## config.mk

```make
export PLATFORM = ihp-sg13g2
export DESIGN_NAME = mc_ctrl_fsm_flat
export DESIGN_NICKNAME = d
export VERILOG_FILES = /design/src/rtl/mc_ctrl_pkg.sv /design/src/rtl/mc_ctrl_if.sv /design/src/rtl/mc_ctrl_outdec.sv /design/src/rtl/mc_ctrl_fsm.sv /design/src/flat_wrapper.sv
export SDC_FILE = /design/constraint.sdc
export NUM_CORES = 1
export LEC_CHECK = 0
export BUFFER_PORTS_ARGS = -buffer_cell sg13g2_buf_4
export CAP_MARGIN = 10
export CORE_AREA = 18 18 81 84
export DETAILED_ROUTE_END_ITERATION = 7
export DIE_AREA = 0 0 99 102
export HOLD_SLACK_MARGIN = 0.02
export PLACE_DENSITY = 0.6
export SKIP_LAST_GASP = 1
export SLEW_MARGIN = 0
export SYNTH_ARGS = -nofsm -noshare
export SYNTH_HDL_FRONTEND = slang
export SYNTH_HIERARCHICAL = 1
export SYNTH_SLANG_ARGS = --single-unit
```

## constraint.sdc

```tcl
create_clock -name clk -period 0.9 [get_ports clk]
set_input_delay 0.045 -clock clk [delete_from_list [all_inputs] [get_ports clk]]
set_output_delay 0.045 -clock clk [all_outputs]
set_load 0.005 [all_outputs]
```

## src/rtl/mc_ctrl_pkg.sv

```systemverilog
// Shared types and constants for the multi-cycle MIPS main control unit:
// FSM state encoding, opcode values, datapath select encodings and the
// control word passed from the output decoder to the top.
package mc_ctrl_pkg;

  localparam int unsigned OP_W    = 6;
  localparam int unsigned STATE_W = 4;

  typedef enum logic [STATE_W-1:0] {
    S_FETCH     = 4'd0,
    S_DECODE    = 4'd1,
    S_EXEC_R    = 4'd2,
    S_WB_R      = 4'd3,
    S_EXEC_ADDI = 4'd4,
    S_EXEC_ORI  = 4'd5,
    S_WB_I      = 4'd6,
    S_MEM_ADDR  = 4'd7,
    S_MEM_RD    = 4'd8,
    S_WB_MEM    = 4'd9,
    S_MEM_WR    = 4'd10,
    S_BRANCH    = 4'd11,
    S_JUMP      = 4'd12,
    S_JAL       = 4'd13
  } state_e;

  // Supported opcodes (IR[31:26])
  localparam logic [OP_W-1:0] OP_RTYPE = 6'b000000;
  localparam logic [OP_W-1:0] OP_LW    = 6'b100011;
  localparam logic [OP_W-1:0] OP_SW    = 6'b101011;
  localparam logic [OP_W-1:0] OP_BEQ   = 6'b000100;
  localparam logic [OP_W-1:0] OP_ADDI  = 6'b001000;
  localparam logic [OP_W-1:0] OP_ORI   = 6'b001101;
  localparam logic [OP_W-1:0] OP_J     = 6'b000010;
  localparam logic [OP_W-1:0] OP_JAL   = 6'b000011;

  // pc_src: PC input mux
  localparam logic [1:0] PC_SRC_ALU    = 2'b00;
  localparam logic [1:0] PC_SRC_ALUOUT = 2'b01;
  localparam logic [1:0] PC_SRC_JUMP   = 2'b10;

  // reg_dst: destination register index mux
  localparam logic [1:0] REG_DST_RT = 2'b00;
  localparam logic [1:0] REG_DST_RD = 2'b01;
  localparam logic [1:0] REG_DST_RA = 2'b10;

  // Link register selected by REG_DST_RA (lives in the datapath)
  localparam logic [4:0] RA_REG = 5'd31;

  // mem_to_reg: register write-data mux
  localparam logic [1:0] M2R_ALUOUT = 2'b00;
  localparam logic [1:0] M2R_MDR    = 2'b01;
  localparam logic [1:0] M2R_PC     = 2'b10;

  // alu_srcb: ALU operand B mux
  localparam logic [2:0] SRCB_B        = 3'b000;
  localparam logic [2:0] PC_INC_SEL    = 3'b001;
  localparam logic [2:0] SRCB_SEXT     = 3'b010;
  localparam logic [2:0] SRCB_SEXT_SH2 = 3'b011;
  localparam logic [2:0] SRCB_ZEXT     = 3'b100;

  // alu_op: ALU operation class
  localparam logic [1:0] ALU_OP_ADD   = 2'b00;
  localparam logic [1:0] ALU_OP_SUB   = 2'b01;
  localparam logic [1:0] ALU_OP_FUNCT = 2'b10;
  localparam logic [1:0] ALU_OP_OR    = 2'b11;

  // State-decoded control word (everything except the opcode-dependent illegal flag)
  typedef struct packed {
    logic       ir_wr;
    logic       mem_rd;
    logic       mem_wr;
    logic       iord;
    logic       reg_wr;
    logic [1:0] reg_dst;
    logic [1:0] mem_to_reg;
    logic       alu_srca;
    logic [2:0] alu_srcb;
    logic [1:0] alu_op;
    logic [1:0] pc_src;
    logic       pc_en;
  } ctrl_t;

endpackage

```

## src/rtl/mc_ctrl_if.sv

```systemverilog
// Control-unit <-> datapath bundle.
// master: control unit (receives opcode/funct/zero, drives selects/enables).
// slave : datapath (drives opcode/funct/zero, receives selects/enables).
interface mc_ctrl_if;
  logic [5:0] opcode;
  logic [5:0] funct;
  logic       zero;
  logic       ir_wr;
  logic       mem_rd;
  logic       mem_wr;
  logic       iord;
  logic       reg_wr;
  logic [1:0] reg_dst;
  logic [1:0] mem_to_reg;
  logic       alu_srca;
  logic [2:0] alu_srcb;
  logic [1:0] alu_op;
  logic [1:0] pc_src;
  logic       pc_en;
  logic       illegal;

  modport master (
    input  opcode, funct, zero,
    output ir_wr, mem_rd, mem_wr, iord, reg_wr, reg_dst, mem_to_reg,
           alu_srca, alu_srcb, alu_op, pc_src, pc_en, illegal
  );

  modport slave (
    output opcode, funct, zero,
    input  ir_wr, mem_rd, mem_wr, iord, reg_wr, reg_dst, mem_to_reg,
           alu_srca, alu_srcb, alu_op, pc_src, pc_en, illegal
  );
endinterface

```

## src/rtl/mc_ctrl_outdec.sv

```systemverilog
// Combinational state -> control word decoder.
// Ports: state (current FSM state), zero (ALU zero flag, gates pc_en in BRANCH),
//        ctrl (decoded datapath control word).
module mc_ctrl_outdec
  import mc_ctrl_pkg::*;
(
  input  state_e state,
  input  logic   zero,
  output ctrl_t  ctrl
);

  always_comb begin
    ctrl = '0;
    case (state)
      S_FETCH: begin
        ctrl.mem_rd   = 1'b1;
        ctrl.ir_wr    = 1'b1;
        ctrl.alu_srcb = PC_INC_SEL;
        ctrl.alu_op   = ALU_OP_ADD;
        ctrl.pc_src   = PC_SRC_ALU;
        ctrl.pc_en    = 1'b1;
      end
      // Speculatively compute the branch target into ALUOut
      S_DECODE: begin
        ctrl.alu_srcb = SRCB_SEXT_SH2;
        ctrl.alu_op   = ALU_OP_ADD;
      end
      S_EXEC_R: begin
        ctrl.alu_srca = 1'b1;
        ctrl.alu_srcb = SRCB_B;
        ctrl.alu_op   = ALU_OP_FUNCT;
      end
      S_WB_R: begin
        ctrl.reg_wr     = 1'b1;
        ctrl.reg_dst    = REG_DST_RD;
        ctrl.mem_to_reg = M2R_ALUOUT;
      end
      S_EXEC_ADDI, S_MEM_ADDR: begin
        ctrl.alu_srca = 1'b1;
        ctrl.alu_srcb = SRCB_SEXT;
        ctrl.alu_op   = ALU_OP_ADD;
      end
      S_EXEC_ORI: begin
        ctrl.alu_srca = 1'b1;
        ctrl.alu_srcb = SRCB_ZEXT;
        ctrl.alu_op   = ALU_OP_OR;
      end
      S_WB_I: begin
        ctrl.reg_wr     = 1'b1;
        ctrl.reg_dst    = REG_DST_RT;
        ctrl.mem_to_reg = M2R_ALUOUT;
      end
      S_MEM_RD: begin
        ctrl.mem_rd = 1'b1;
        ctrl.iord   = 1'b1;
      end
      S_WB_MEM: begin
        ctrl.reg_wr     = 1'b1;
        ctrl.reg_dst    = REG_DST_RT;
        ctrl.mem_to_reg = M2R_MDR;
      end
      S_MEM_WR: begin
        ctrl.mem_wr = 1'b1;
        ctrl.iord   = 1'b1;
      end
      // Only output that looks at a live input: branch taken iff A == B
      S_BRANCH: begin
        ctrl.alu_srca = 1'b1;
        ctrl.alu_srcb = SRCB_B;
        ctrl.alu_op   = ALU_OP_SUB;
        ctrl.pc_src   = PC_SRC_ALUOUT;
        ctrl.pc_en    = zero;
      end
      S_JUMP: begin
        ctrl.pc_src = PC_SRC_JUMP;
        ctrl.pc_en  = 1'b1;
      end
      // Register file captures PC (already PC+4) before the PC is overwritten
      S_JAL: begin
        ctrl.pc_src     = PC_SRC_JUMP;
        ctrl.pc_en      = 1'b1;
        ctrl.reg_wr     = 1'b1;
        ctrl.reg_dst    = REG_DST_RA;
        ctrl.mem_to_reg = M2R_PC;
      end
      default: ctrl = '0;
    endcase
  end

endmodule

```

## src/rtl/mc_ctrl_fsm.sv

```systemverilog
// Multi-cycle MIPS main control unit: sequences FETCH/DECODE/execute states
// and drives datapath mux selects, write enables and the PC load enable.
// Ports: clk, rst_n (synchronous, active low), bus (mc_ctrl_if.master:
//        opcode/funct/zero in, control word + illegal out).
// Optional MC_CTRL_PERF_EN: adds instr_cnt[31:0] and cycle_cnt[31:0]
//        performance counters.
module mc_ctrl_fsm
  import mc_ctrl_pkg::*;
(
  input  logic         clk,
  input  logic         rst_n,
  mc_ctrl_if.master    bus
`ifdef MC_CTRL_PERF_EN
  ,
  output logic [31:0]  instr_cnt,
  output logic [31:0]  cycle_cnt
`endif
);

  state_e state_q, state_d;
  logic   illegal_op;
  ctrl_t  ctrl, ctrl_g;

  // State register
  always_ff @(posedge clk) begin
    if (!rst_n) state_q <= S_FETCH;
    else        state_q <= state_d;
  end

  // Next-state logic; opcode is only consulted in DECODE and MEM_ADDR
  always_comb begin
    state_d    = S_FETCH;
    illegal_op = 1'b0;
    case (state_q)
      S_FETCH: state_d = S_DECODE;
      S_DECODE: begin
        case (bus.opcode)
          OP_RTYPE:     state_d = S_EXEC_R;
          OP_LW, OP_SW: state_d = S_MEM_ADDR;
          OP_BEQ:       state_d = S_BRANCH;
          OP_ADDI:      state_d = S_EXEC_ADDI;
          OP_ORI:       state_d = S_EXEC_ORI;
          OP_J:         state_d = S_JUMP;
          OP_JAL:       state_d = S_JAL;
          default: begin
            state_d    = S_FETCH;
            illegal_op = 1'b1;
          end
        endcase
      end
      S_EXEC_R:    state_d = S_WB_R;
      S_EXEC_ADDI: state_d = S_WB_I;
      S_EXEC_ORI:  state_d = S_WB_I;
      S_MEM_ADDR:  state_d = (bus.opcode == OP_LW) ? S_MEM_RD : S_MEM_WR;
      S_MEM_RD:    state_d = S_WB_MEM;
      default:     state_d = S_FETCH;
    endcase
  end

  mc_ctrl_outdec u_outdec (
    .state (state_q),
    .zero  (bus.zero),
    .ctrl  (ctrl)
  );

  // Reset quiets every strobe so an abandoned instruction cannot write
  always_comb begin
    ctrl_g = rst_n ? ctrl : '0;
  end

  assign bus.ir_wr      = ctrl_g.ir_wr;
  assign bus.mem_rd     = ctrl_g.mem_rd;
  assign bus.mem_wr     = ctrl_g.mem_wr;
  assign bus.iord       = ctrl_g.iord;
  assign bus.reg_wr     = ctrl_g.reg_wr;
  assign bus.reg_dst    = ctrl_g.reg_dst;
  assign bus.mem_to_reg = ctrl_g.mem_to_reg;
  assign bus.alu_srca   = ctrl_g.alu_srca;
  assign bus.alu_srcb   = ctrl_g.alu_srcb;
  assign bus.alu_op     = ctrl_g.alu_op;
  assign bus.pc_src     = ctrl_g.pc_src;
  assign bus.pc_en      = ctrl_g.pc_en;
  assign bus.illegal    = rst_n & illegal_op;

`ifdef MC_CTRL_PERF_EN
  logic [31:0] instr_cnt_q, instr_cnt_d;
  logic [31:0] cycle_cnt_q, cycle_cnt_d;

  // FETCH never loops on itself, so next==FETCH marks an instruction retiring
  always_comb begin
    cycle_cnt_d = cycle_cnt_q + 32'd1;
    instr_cnt_d = instr_cnt_q;
    if (state_d == S_FETCH) instr_cnt_d = instr_cnt_q + 32'd1;
  end

  always_ff @(posedge clk) begin
    if (!rst_n) begin
      instr_cnt_q <= '0;
      cycle_cnt_q <= '0;
    end else begin
      instr_cnt_q <= instr_cnt_d;
      cycle_cnt_q <= cycle_cnt_d;
    end
  end

  assign instr_cnt = instr_cnt_q;
  assign cycle_cnt = cycle_cnt_q;
`endif

endmodule

```

## src/flat_wrapper.sv

```systemverilog
// flat-port wrapper written by rule: the top's interface ports become plain ports
module mc_ctrl_fsm_flat import mc_ctrl_pkg::*;
  (clk, rst_n, bus_opcode, bus_funct, bus_zero, bus_ir_wr, bus_mem_rd, bus_mem_wr, bus_iord, bus_reg_wr, bus_reg_dst, bus_mem_to_reg, bus_alu_srca, bus_alu_srcb, bus_alu_op, bus_pc_src, bus_pc_en, bus_illegal);
  mc_ctrl_if bus_i ();
  input  logic clk;
  input  logic rst_n;
  input wire logic [$bits(bus_i.opcode)-1:0] bus_opcode;
  input wire logic [$bits(bus_i.funct)-1:0] bus_funct;
  input wire logic [$bits(bus_i.zero)-1:0] bus_zero;
  output wire logic [$bits(bus_i.ir_wr)-1:0] bus_ir_wr;
  output wire logic [$bits(bus_i.mem_rd)-1:0] bus_mem_rd;
  output wire logic [$bits(bus_i.mem_wr)-1:0] bus_mem_wr;
  output wire logic [$bits(bus_i.iord)-1:0] bus_iord;
  output wire logic [$bits(bus_i.reg_wr)-1:0] bus_reg_wr;
  output wire logic [$bits(bus_i.reg_dst)-1:0] bus_reg_dst;
  output wire logic [$bits(bus_i.mem_to_reg)-1:0] bus_mem_to_reg;
  output wire logic [$bits(bus_i.alu_srca)-1:0] bus_alu_srca;
  output wire logic [$bits(bus_i.alu_srcb)-1:0] bus_alu_srcb;
  output wire logic [$bits(bus_i.alu_op)-1:0] bus_alu_op;
  output wire logic [$bits(bus_i.pc_src)-1:0] bus_pc_src;
  output wire logic [$bits(bus_i.pc_en)-1:0] bus_pc_en;
  output wire logic [$bits(bus_i.illegal)-1:0] bus_illegal;
  assign bus_i.opcode = bus_opcode;
  assign bus_i.funct = bus_funct;
  assign bus_i.zero = bus_zero;
  assign bus_ir_wr = bus_i.ir_wr;
  assign bus_mem_rd = bus_i.mem_rd;
  assign bus_mem_wr = bus_i.mem_wr;
  assign bus_iord = bus_i.iord;
  assign bus_reg_wr = bus_i.reg_wr;
  assign bus_reg_dst = bus_i.reg_dst;
  assign bus_mem_to_reg = bus_i.mem_to_reg;
  assign bus_alu_srca = bus_i.alu_srca;
  assign bus_alu_srcb = bus_i.alu_srcb;
  assign bus_alu_op = bus_i.alu_op;
  assign bus_pc_src = bus_i.pc_src;
  assign bus_pc_en = bus_i.pc_en;
  assign bus_illegal = bus_i.illegal;
  mc_ctrl_fsm u_core (.clk(clk), .rst_n(rst_n), .bus(bus_i));
endmodule
```

==> flow_summary.toml, run 1 <==
[run_status]
status = "finished with violations"
failed_checks = "negative setup slack"

[detailed_routing]
firstDrtPassIters = 4
via_per_inst = 5.32
drt-total-wl_mm = 3.47
wl_per_cell_um = 19.3
wl_metal3_mm = 1.40
num_vias = 958
metal2Wirelength_mm = 2.06
dr_wl_metal4_um = 19
drt_iter0_markers = 32
ant_nets = 0
drc = 0
top_layer = "Metal4"

[cts]
numCtsBuffers = 3
clkLatencyLatePin_ps = 130
clk_pin_slew_ps = 30
cts_sinks = 4
holdBufCountCts = 0
cts_tree = "built"
htreeDepth = 1
cts_root_buffer = "buf_2"
clockBufferDepth = 2

[global_route]
grt_use_total_pct = 4.71
antenna_found_initial = 0
grt_overflow = 0
grt_max_degree = 9
grt_pass1_wl_mm = 5.52
first_global_vias = 958

[power]
p_leak_nw = 130
ir_worst_vdd_mv = 1.99
power-per-cell-area_nw_per_um2 = 273
power_w = 0.000578

[yosys]
synthesis.area_sq_um = 1450
synthCells = 124
synth_area_per_cell_sq_um = 11.7
yosysWarnings = 5
synth_seq_cells = 4
ys_seq_area_share_pct = 13.5
yosys.cell_types.count = 33

[worst_hold_path]
hold_path.class = "primary input to flop"

[setup_path]
end_kind = "output pin"
crit_path_frequent_cell = "buf_8"
criticalPathCategory = "flop to output pin"
path_max_fanout = 7
slowest_stage = "dfrbpq_2"
critical_path.max_stage_delay_ps = 210
setup.worst_path.start_class = "flop"
crit_chain = "buf_8 -> xor2_1 -> nand3_1 -> o21ai_1 -> and2_1 -> buf_8"
cp.arrival_ps = 920
required_ps = 850

[timing]
period_share_pct = 108
fin_worst_skew_ps = 0.196
max_freq_mhz = 1030
timing.final.ws_setup_ps = -67.7
tns_ps = -513
max_slew_margin_pct = 94.4
worstMarginPinSlew_ps = 141
setup_viol = 14
fin_crit_ps = 968
drv_slew = 0
finalHoldViolCount = 0
rsz0062_at_grt = "yes"
drv_fanout = 0

[final_layout]
diodes = 0
layout-drive-gt1-share_pct = 33.3
regMostFlops = "u_core/state_q"
final_common_cell = "buf_4"
areaGrowthSynthToFinish_pct = 46.0
final_util_pct = 52.9
layout_common_cells = "buf_4 (25), and2_1 (21), buf_1 (20)"
final_cells = 180
nNetsFinal = 197
reg_top3 = "u_core/state_q (4)"
largest_reg_flops = 4

[flow_run]
maxCapViolations = 0

[floorplan]
tap_cells = 0
ios = 34
core_area_sq_um = 4010
placementRows = 17
die_w_um = 99
initial_core_util_pct = 36.2
die_h_um = 102
dieArea_sq_um = 10100

[placed_design]
port_buffers = 27
numPlacedInstances = 166
place_hpwl_mm = 2.68
gp_congestion = 0.510
==> worst max-delay path: cells and delay by family, from the launching register on <==
family                 cells  cell delay, ps
flip-flops                 1             210
buffers and inverters      2             160
AO/OA/AOI/OAI              1              60
AND/OR/NAND/NOR            2             230
XOR/XNOR                   1             130
==> per-layer routing <==
layer	vias to the layer above	GRT usage [%]
Metal1	528	-
Metal2	422	13.0
Metal3	8	6.50
Metal4	0	0
Metal5	-	0
==> cells by family after synthesis <==
kind of cell              share of synthesized area, %
AOI/OAI and AO/OA                                 15.1
and+or+nand+nor                                   48.6
xor gates and xnor gates                          3.00
other                                            0.500
buffers and inverters                             16.8
muxes                                             2.50
DFF                                               13.5
==> worst paths after layout <==
path / cells past startpoint / slack, ps / from / endpoint
setup / recovery: 6 / -70 / u_core/state_q[0] / bus_reg_wr
hold / removal: 3 / 100 / rst_n / u_core/state_q[0]
setup reg to reg: 5 / 10 / u_core/state_q[2] / u_core/state_q[3]
hold reg to reg: 4 / 480 / u_core/state_q[3] / u_core/state_q[1]
==> cell usage after synthesis <==
master	instances	share of area [%]
nand3_1	2	1.3
nor2b_1	4	2.5
nor2_1	9	4.5
and4_1	1	1.0
xnor2_1	1	1.0
xor2_1	2	2.0
buf_8	3	4.9
or3_1	1	0.88
or4_1	2	2.0
tiehi	1	0.50
a21o_1	1	0.88
nand2b_2	2	2.0
dfrbpq_1	4	14
nand2b_1	3	1.9
nor2_2	1	0.75
and2_1	21	13
nor3_1	7	4.4
nand3b_1	3	2.6
a21oi_1	11	6.9
buf_16	2	6.3
o21ai_1	9	5.6
buf_1	3	1.5
and3_1	1	0.88
inv_1	11	4.1
nand2_1	7	3.5
or2_1	2	1.3
a22oi_1	1	0.75
nor4_1	1	0.75
nor2b_2	1	0.88
a221oi_1	1	1.0
nand4_1	2	1.5
nor4_2	2	3.0
mux2_1	2	2.5
==> repair_timing <==
item / 4_1_cts / 5_1_grt
setup buffers: 7 / 4
gates resized for setup: 16 / 8
setup endpoints to repair: 17 / 20
pin swaps: 9 / 12
==> power by group <==
group,switching (W),internal [W],total [W]
clock network,0.0000445,0.0000650,0.000110
logic,0.0000965,0.000117,0.000213
registers,0.00000525,0.000250,0.000255
total,0.000146,0.000432,0.000578
==> stage by stage <==
| stage | instance area [sq um] | hold slack, ps | setup slack [ps] |
|---|---|---|---|
| final | 2120 | 101 | -67.7 |
| after floorplan | 1470 | 134 | 96.7 |
| after CTS | 2040 | 106 | -57.5 |
| after global routing | 2120 | 113 | -122 |
| after global placement | 1880 | 243 | 32.6 |
| after detailed placement | 1880 | 244 | 7.70 |
==> area by class of cell <==
class | instances | area, sq um
multi-input cells | 100 | 1040
fillers | 266 | 1890
tie cells | 4 | 29.0
repair buffers | 58 | 757
inverters | 11 | 63.5
flip-flops and latches | 4 | 203
clock buffers | 3 | 27.2
(Power assumes the default switching activity.)
==> inputs of run 2 (changes only) <==
- SLEW_MARGIN: 0 -> 10
- TNS_END_PERCENT: not set -> 30
- clock period: 0.9 -> 1 ns (I/O delays scaled with it)
==> flow_summary.toml, run 2 (synthesis gave the netlist of run 1 again) <==
[setup_path]
r2r_end = "u_core/state_q[1]"
r2r.worst_path.cells = 6
critical_path.max_stage_delay_ps = 200
end_kind = "output pin"
required_ps = 950
rr_startpoint = "u_core/state_q[1]"
slowest_stage = "dfrbpq_2"
path_max_fanout = 8
setup.worst_path.start_class = "flop"
critPathTopFamily = "simple AND/OR/NAND/NOR gates"
crit_chain = "buf_8 -> buf_8 -> nand3b_1 -> o21ai_1 -> and2_1 -> and2_1 -> buf_4"
critPathBufInv = 3
rrSetupSlack_ps = 20
criticalPathCategory = "flop to output pin"
cp.arrival_ps = 970

[timing]
rsz0062_at_grt = "yes"
max_slew_margin_pct = 93.1
drv_slew = 0
fin_worst_skew_ps = 8.74
tns_ps = -22.0
timing.final.ws_setup_ps = -20.2
fin_crit_ps = 1020
drv_fanout = 0
period_share_pct = 102
max_freq_mhz = 980
setup_viol = 2
finalHoldViolCount = 0
worstMarginPinSlew_ps = 174

[detailed_routing]
drt_iter0_markers = 51
wl_per_cell_um = 19.4
firstDrtPassIters = 4
drc = 0
drt-total-wl_mm = 3.52
num_vias = 989
via_per_inst = 5.43
ant_nets = 0

[global_route]
first_global_vias = 914
grt_overflow = 0
antenna_found_initial = 0
grt_max_degree = 9
grt_use_total_pct = 4.86
grt_pass1_wl_mm = 5.59

[final_layout]
nNetsFinal = 199
regMostFlops = "u_core/state_q"
reg_top3 = "u_core/state_q (4)"
final_common_cell = "buf_1"
largest_reg_flops = 4
areaGrowthSynthToFinish_pct = 40.1
diodes = 0
layout-drive-gt1-share_pct = 26.9
num-fill-cells = 257
layout_common_cells = "buf_1 (27), buf_4 (26), and2_1 (21)"

[worst_hold_path]
hold-path-endpoint = "u_core/state_q[0]"
min_from = "rst_n"
holdPathStages = 3
hold_path.class = "primary input to flop"

[flow_run]
maxCapViolations = 0

[placed_design]
port_buffers = 27
place_hpwl_mm = 2.73
gp_congestion = 0.509

[run_status]
status = "finished with violations"
failed_checks = "negative setup slack"

[power]
power-per-cell-area_nw_per_um2 = 255
p_leak_nw = 134
swShare_pct = 26.6
power.share.sequential_pct = 44.4
ir_worst_vdd_mv = 5.53
p_switching_w = 0.000138
p_comb_share_pct = 34.9
power_w = 0.000519
clkPwrFrac_pct = 20.7
p_int_w = 0.000381

[cts]
clockBufferDepth = 2
cts_root_buffer = "buf_2"
numCtsBuffers = 3
holdBufCountCts = 0
clk_pin_slew_ps = 40
htreeDepth = 1
cts_sinks = 4
clkLatencyLatePin_ps = 150
cts_tree = "built"

[floorplan]
core_area_sq_um = 4010
die_h_um = 102
initial_core_util_pct = 36.2
die_w_um = 99
tap_cells = 0
dieArea_sq_um = 10100
ios = 34
placementRows = 17
[run 2: changes by cell type in the layout (fill, tap and decap cells not counted)]
| cell | before | now |
|---|---|---|
| buf_1 | 20 | 27 |
| buf_8 | 9 | 4 |
| inv_1 | 9 | 11 |
| inv_2 | 2 | 0 |
| buf_2 | 7 | 6 |
| buf_4 | 25 | 26 |
| nand2_1 | 5 | 6 |
| nand2_2 | 2 | 1 |
| nand2b_1 | 2 | 3 |
| nand2b_2 | 3 | 2 |
| nor2b_1 | 3 | 4 |
| nor2b_2 | 2 | 1 |
| nor3_1 | 5 | 6 |
| nor3_2 | 2 | 1 |
[run 2: layout make-up]
class                   count  area (sq um)  share of cell area (%)
clock buffers               3          27.2                    1.34
inverters                  11          59.9                    2.94
multi-input cells         100          1020                    50.1
flip-flops and latches      4           203                    9.99
tie cells                   4          29.0                    1.43
repair buffers             60           695                    34.2
[run 2: routing by layer]
metal,wire length (um),vias up,part of all wire (%),track usage [%]
Metal5,0,-,0,0
Metal1,-,530,-,-
Metal4,77,0,2.2,0
Metal2,2010,437,57,13.0
Metal3,1430,22,41,7.02
[run 2: power groups by stage]
stage	Clock (W)	Combinational, W	Sequential, W
2_1_floorplan	0	0.000105	0.000233
3_3_place_gp	0	0.000158	0.000232
3_5_place_dp	0	0.000162	0.000232
4_1_cts	0.000108	0.000166	0.000231
5_1_grt	0.000119	0.000200	0.000231
6_report	0.000107	0.000181	0.000230
[run 2: what timing repair did]
item / CTS / global route
resized for setup: 7 / 5
setup buffers: 3 / 9
endpoints found under the setup margin: 11 / 12
pin swaps: 1 / 4
[run 2: stage by stage]
stage / std cells / hold WS, ps / util [%] / worst slack (ps) / area, sq um
4_1_cts: 173 / 85.9 / 48.5 / -22.1 / 1950
3_5_place_dp: 167 / 238 / 46.6 / 71.6 / 1870
2_1_floorplan: 127 / 139 / - / 197 / 1470
5_1_grt: 182 / 106 / 50.7 / -89.2 / 2030
3_3_place_gp: 167 / 238 / 46.6 / 85.1 / 1870
6_report: 182 / 89.5 / 50.7 / -20.2 / 2030
[run 2: worst reg2reg max path, delay by kind of cell (launching register included)]
family                 cells  stage delay, ps
buffers and inverters      3             300
flip-flops                 1             220
AO/OA/AOI/OAI              2             180
AND/OR/NAND/NOR            1             160
[run 2: worst max path at each step]
stage,startpoint,endpoint,cells past startpoint
CTS,u_core/state_q[2],bus_alu_op[0],7
global placement,u_core/state_q[0],u_core/state_q[1],5
floorplan,u_core/state_q[0],u_core/state_q[3],4
global route,u_core/state_q[2],bus_alu_op[0],7
finish,u_core/state_q[2],bus_alu_op[0],7
detailed placement,u_core/state_q[2],bus_alu_srcb[1],7
==> inputs of run 3 (changes only) <==
- TNS_END_PERCENT: 30 -> not set
- clock period: 1 -> 1.3 ns (I/O delays scaled with it)
==> flow_summary.toml, run 3 (synthesis gave the netlist of run 1 again) <==
[timing]
drv_slew = 0
max_freq_mhz = 868
rsz0062_at_grt = "no"
max_slew_margin_pct = 93.7
worstMarginPinSlew_ps = 158
fin_crit_ps = 1150
finalHoldViolCount = 0
drv_fanout = 0
fin_worst_skew_ps = 2.61
tns_ps = 0
period_share_pct = 88.7
setup_viol = 0

[final_layout]
num-fill-cells = 274
regMostFlops = "u_core/state_q"
final_util_pct = 45.0
reg_top3 = "u_core/state_q (4)"
multi_input_area_sq_um = 1010
areaGrowthSynthToFinish_pct = 24.2
final_common_cell = "buf_4"
layout_common_cells = "buf_4 (27), and2_1 (21), a21oi_1 (11), inv_1 (11)"
layout-drive-gt1-share_pct = 24.8
diodes = 0
seqCellArea_sq_um = 196
largest_reg_flops = 4
nNetsFinal = 178

[placed_design]
port_buffers = 27
gp_congestion = 0.506
place_hpwl_mm = 2.69

[global_route]
first_global_vias = 919
antenna_found_initial = 0
grt_overflow = 0
grt_pass1_wl_mm = 5.43
grt_max_degree = 9
grt_use_total_pct = 4.65

[cts]
holdBufCountCts = 0
numCtsBuffers = 3
htreeDepth = 1
clockBufferDepth = 2
clkLatencyLatePin_ps = 140
cts_root_buffer = "buf_2"
clk_pin_slew_ps = 30
cts_sinks = 4
cts_tree = "built"
cts_resized = 0
post-cts-setup-buffers = 0

[floorplan]
tap_cells = 0
die_w_um = 99
ios = 34
core_area_sq_um = 4010
placementRows = 17
dieArea_sq_um = 10100
initial_core_util_pct = 36.2
die_h_um = 102

[setup_path]
required_ps = 1240
slowest_stage = "dfrbpq_1"
crit_chain = "buf_2 -> nand2b_2 -> nor3_1 -> or3_1 -> and2_1 -> buf_4"
criticalPathCategory = "flop to output pin"
r2r.worst_path.cells = 4
setup.worst_path.start_class = "flop"
critical_path.max_stage_delay_ps = 240
cp.arrival_ps = 1090
path_max_fanout = 8
end_kind = "output pin"

[detailed_routing]
drc = 0
drt_iter0_markers = 88
ant_nets = 0
via_per_inst = 5.73
firstDrtPassIters = 4
drt-total-wl_mm = 3.18
num_vias = 923
wl_per_cell_um = 19.8

[power]
clkPwrFrac_pct = 20.6
swShare_pct = 25.4
power-per-cell-area_nw_per_um2 = 208
p_int_w = 0.000280
p_comb_share_pct = 32.6
power_w = 0.000375
p_switching_w = 0.0000953
power.share.sequential_pct = 46.8
ir_worst_vdd_mv = 1.36
p_leak_nw = 145

[worst_hold_path]
holdPathStages = 3
hold_path.class = "primary input to flop"

[run_status]
status = "finished, final reports clean"

[flow_run]
maxCapViolations = 0
run 3: cell count changes in the layout (fill, tap and decap cells not counted), moves of 4 or more:
| cell | change |
|---|---|
| dfrbpq_2 | -4 |
| dfrbpq_1 | +4 |
| buf_8 | -4 |
| buf_1 | -19 |
run 3: path summary, 6_finish.rpt:
kind / from / endpoint / slack, ps
worst max-delay path: u_core/state_q[2] / bus_pc_en / 150
worst min-delay path: rst_n / u_core/state_q[1] / 130
worst max register to register: u_core/state_q[1] / u_core/state_q[3] / 340
worst min register to register: u_core/state_q[0] / u_core/state_q[0] / 330
run 3: area by class of cell:
cell class / count / share of cell area, %
clock buffer: 3 / 1.51
tie: 4 / 1.61
multi-input combinational: 100 / 55.7
inverter: 11 / 3.32
timing repair buffer: 39 / 27.0
sequential: 4 / 10.9
run 3: power groups by stage:
stage          Combinational (W)  Sequential (W)   Clock, W
6_report                0.000122        0.000176  0.0000773
5_1_grt                 0.000135        0.000176  0.0000909
4_1_cts                 0.000123        0.000176  0.0000819
3_5_place_dp            0.000122        0.000177          0
3_3_place_gp            0.000120        0.000177          0
2_1_floorplan          0.0000808        0.000179          0
run 3: per-stage QoR:
step           instances  hold slack (ps)  setup WS (ps)  instance area [sq um]
2_1_floorplan        127              154            497                   1470
3_3_place_gp         158              261            301                   1780
3_5_place_dp         158              269            310                   1780
4_1_cts              161              117            145                   1800
5_1_grt              161              115           31.3                   1800
6_report             161              125            147                   1800
run 3: worst max-delay path, delay by kind of cell, from the launching register on:
family,cells,cell delay [ps]
buf+inv,2,240
flops,1,240
simple gates,4,460
run 3: metal layers:
| layer | global-route usage (%) | routed length (um) | up-vias | part of all wire [%] |
|---|---|---|---|---|
| Metal4 | 0 | 88 | 0 | 2.8 |
| Metal3 | 6.21 | 1340 | 26 | 42 |
| Metal1 | - | - | 486 | - |
| Metal5 | 0 | 0 | - | 0 |
| Metal2 | 13.1 | 1760 | 411 | 55 |
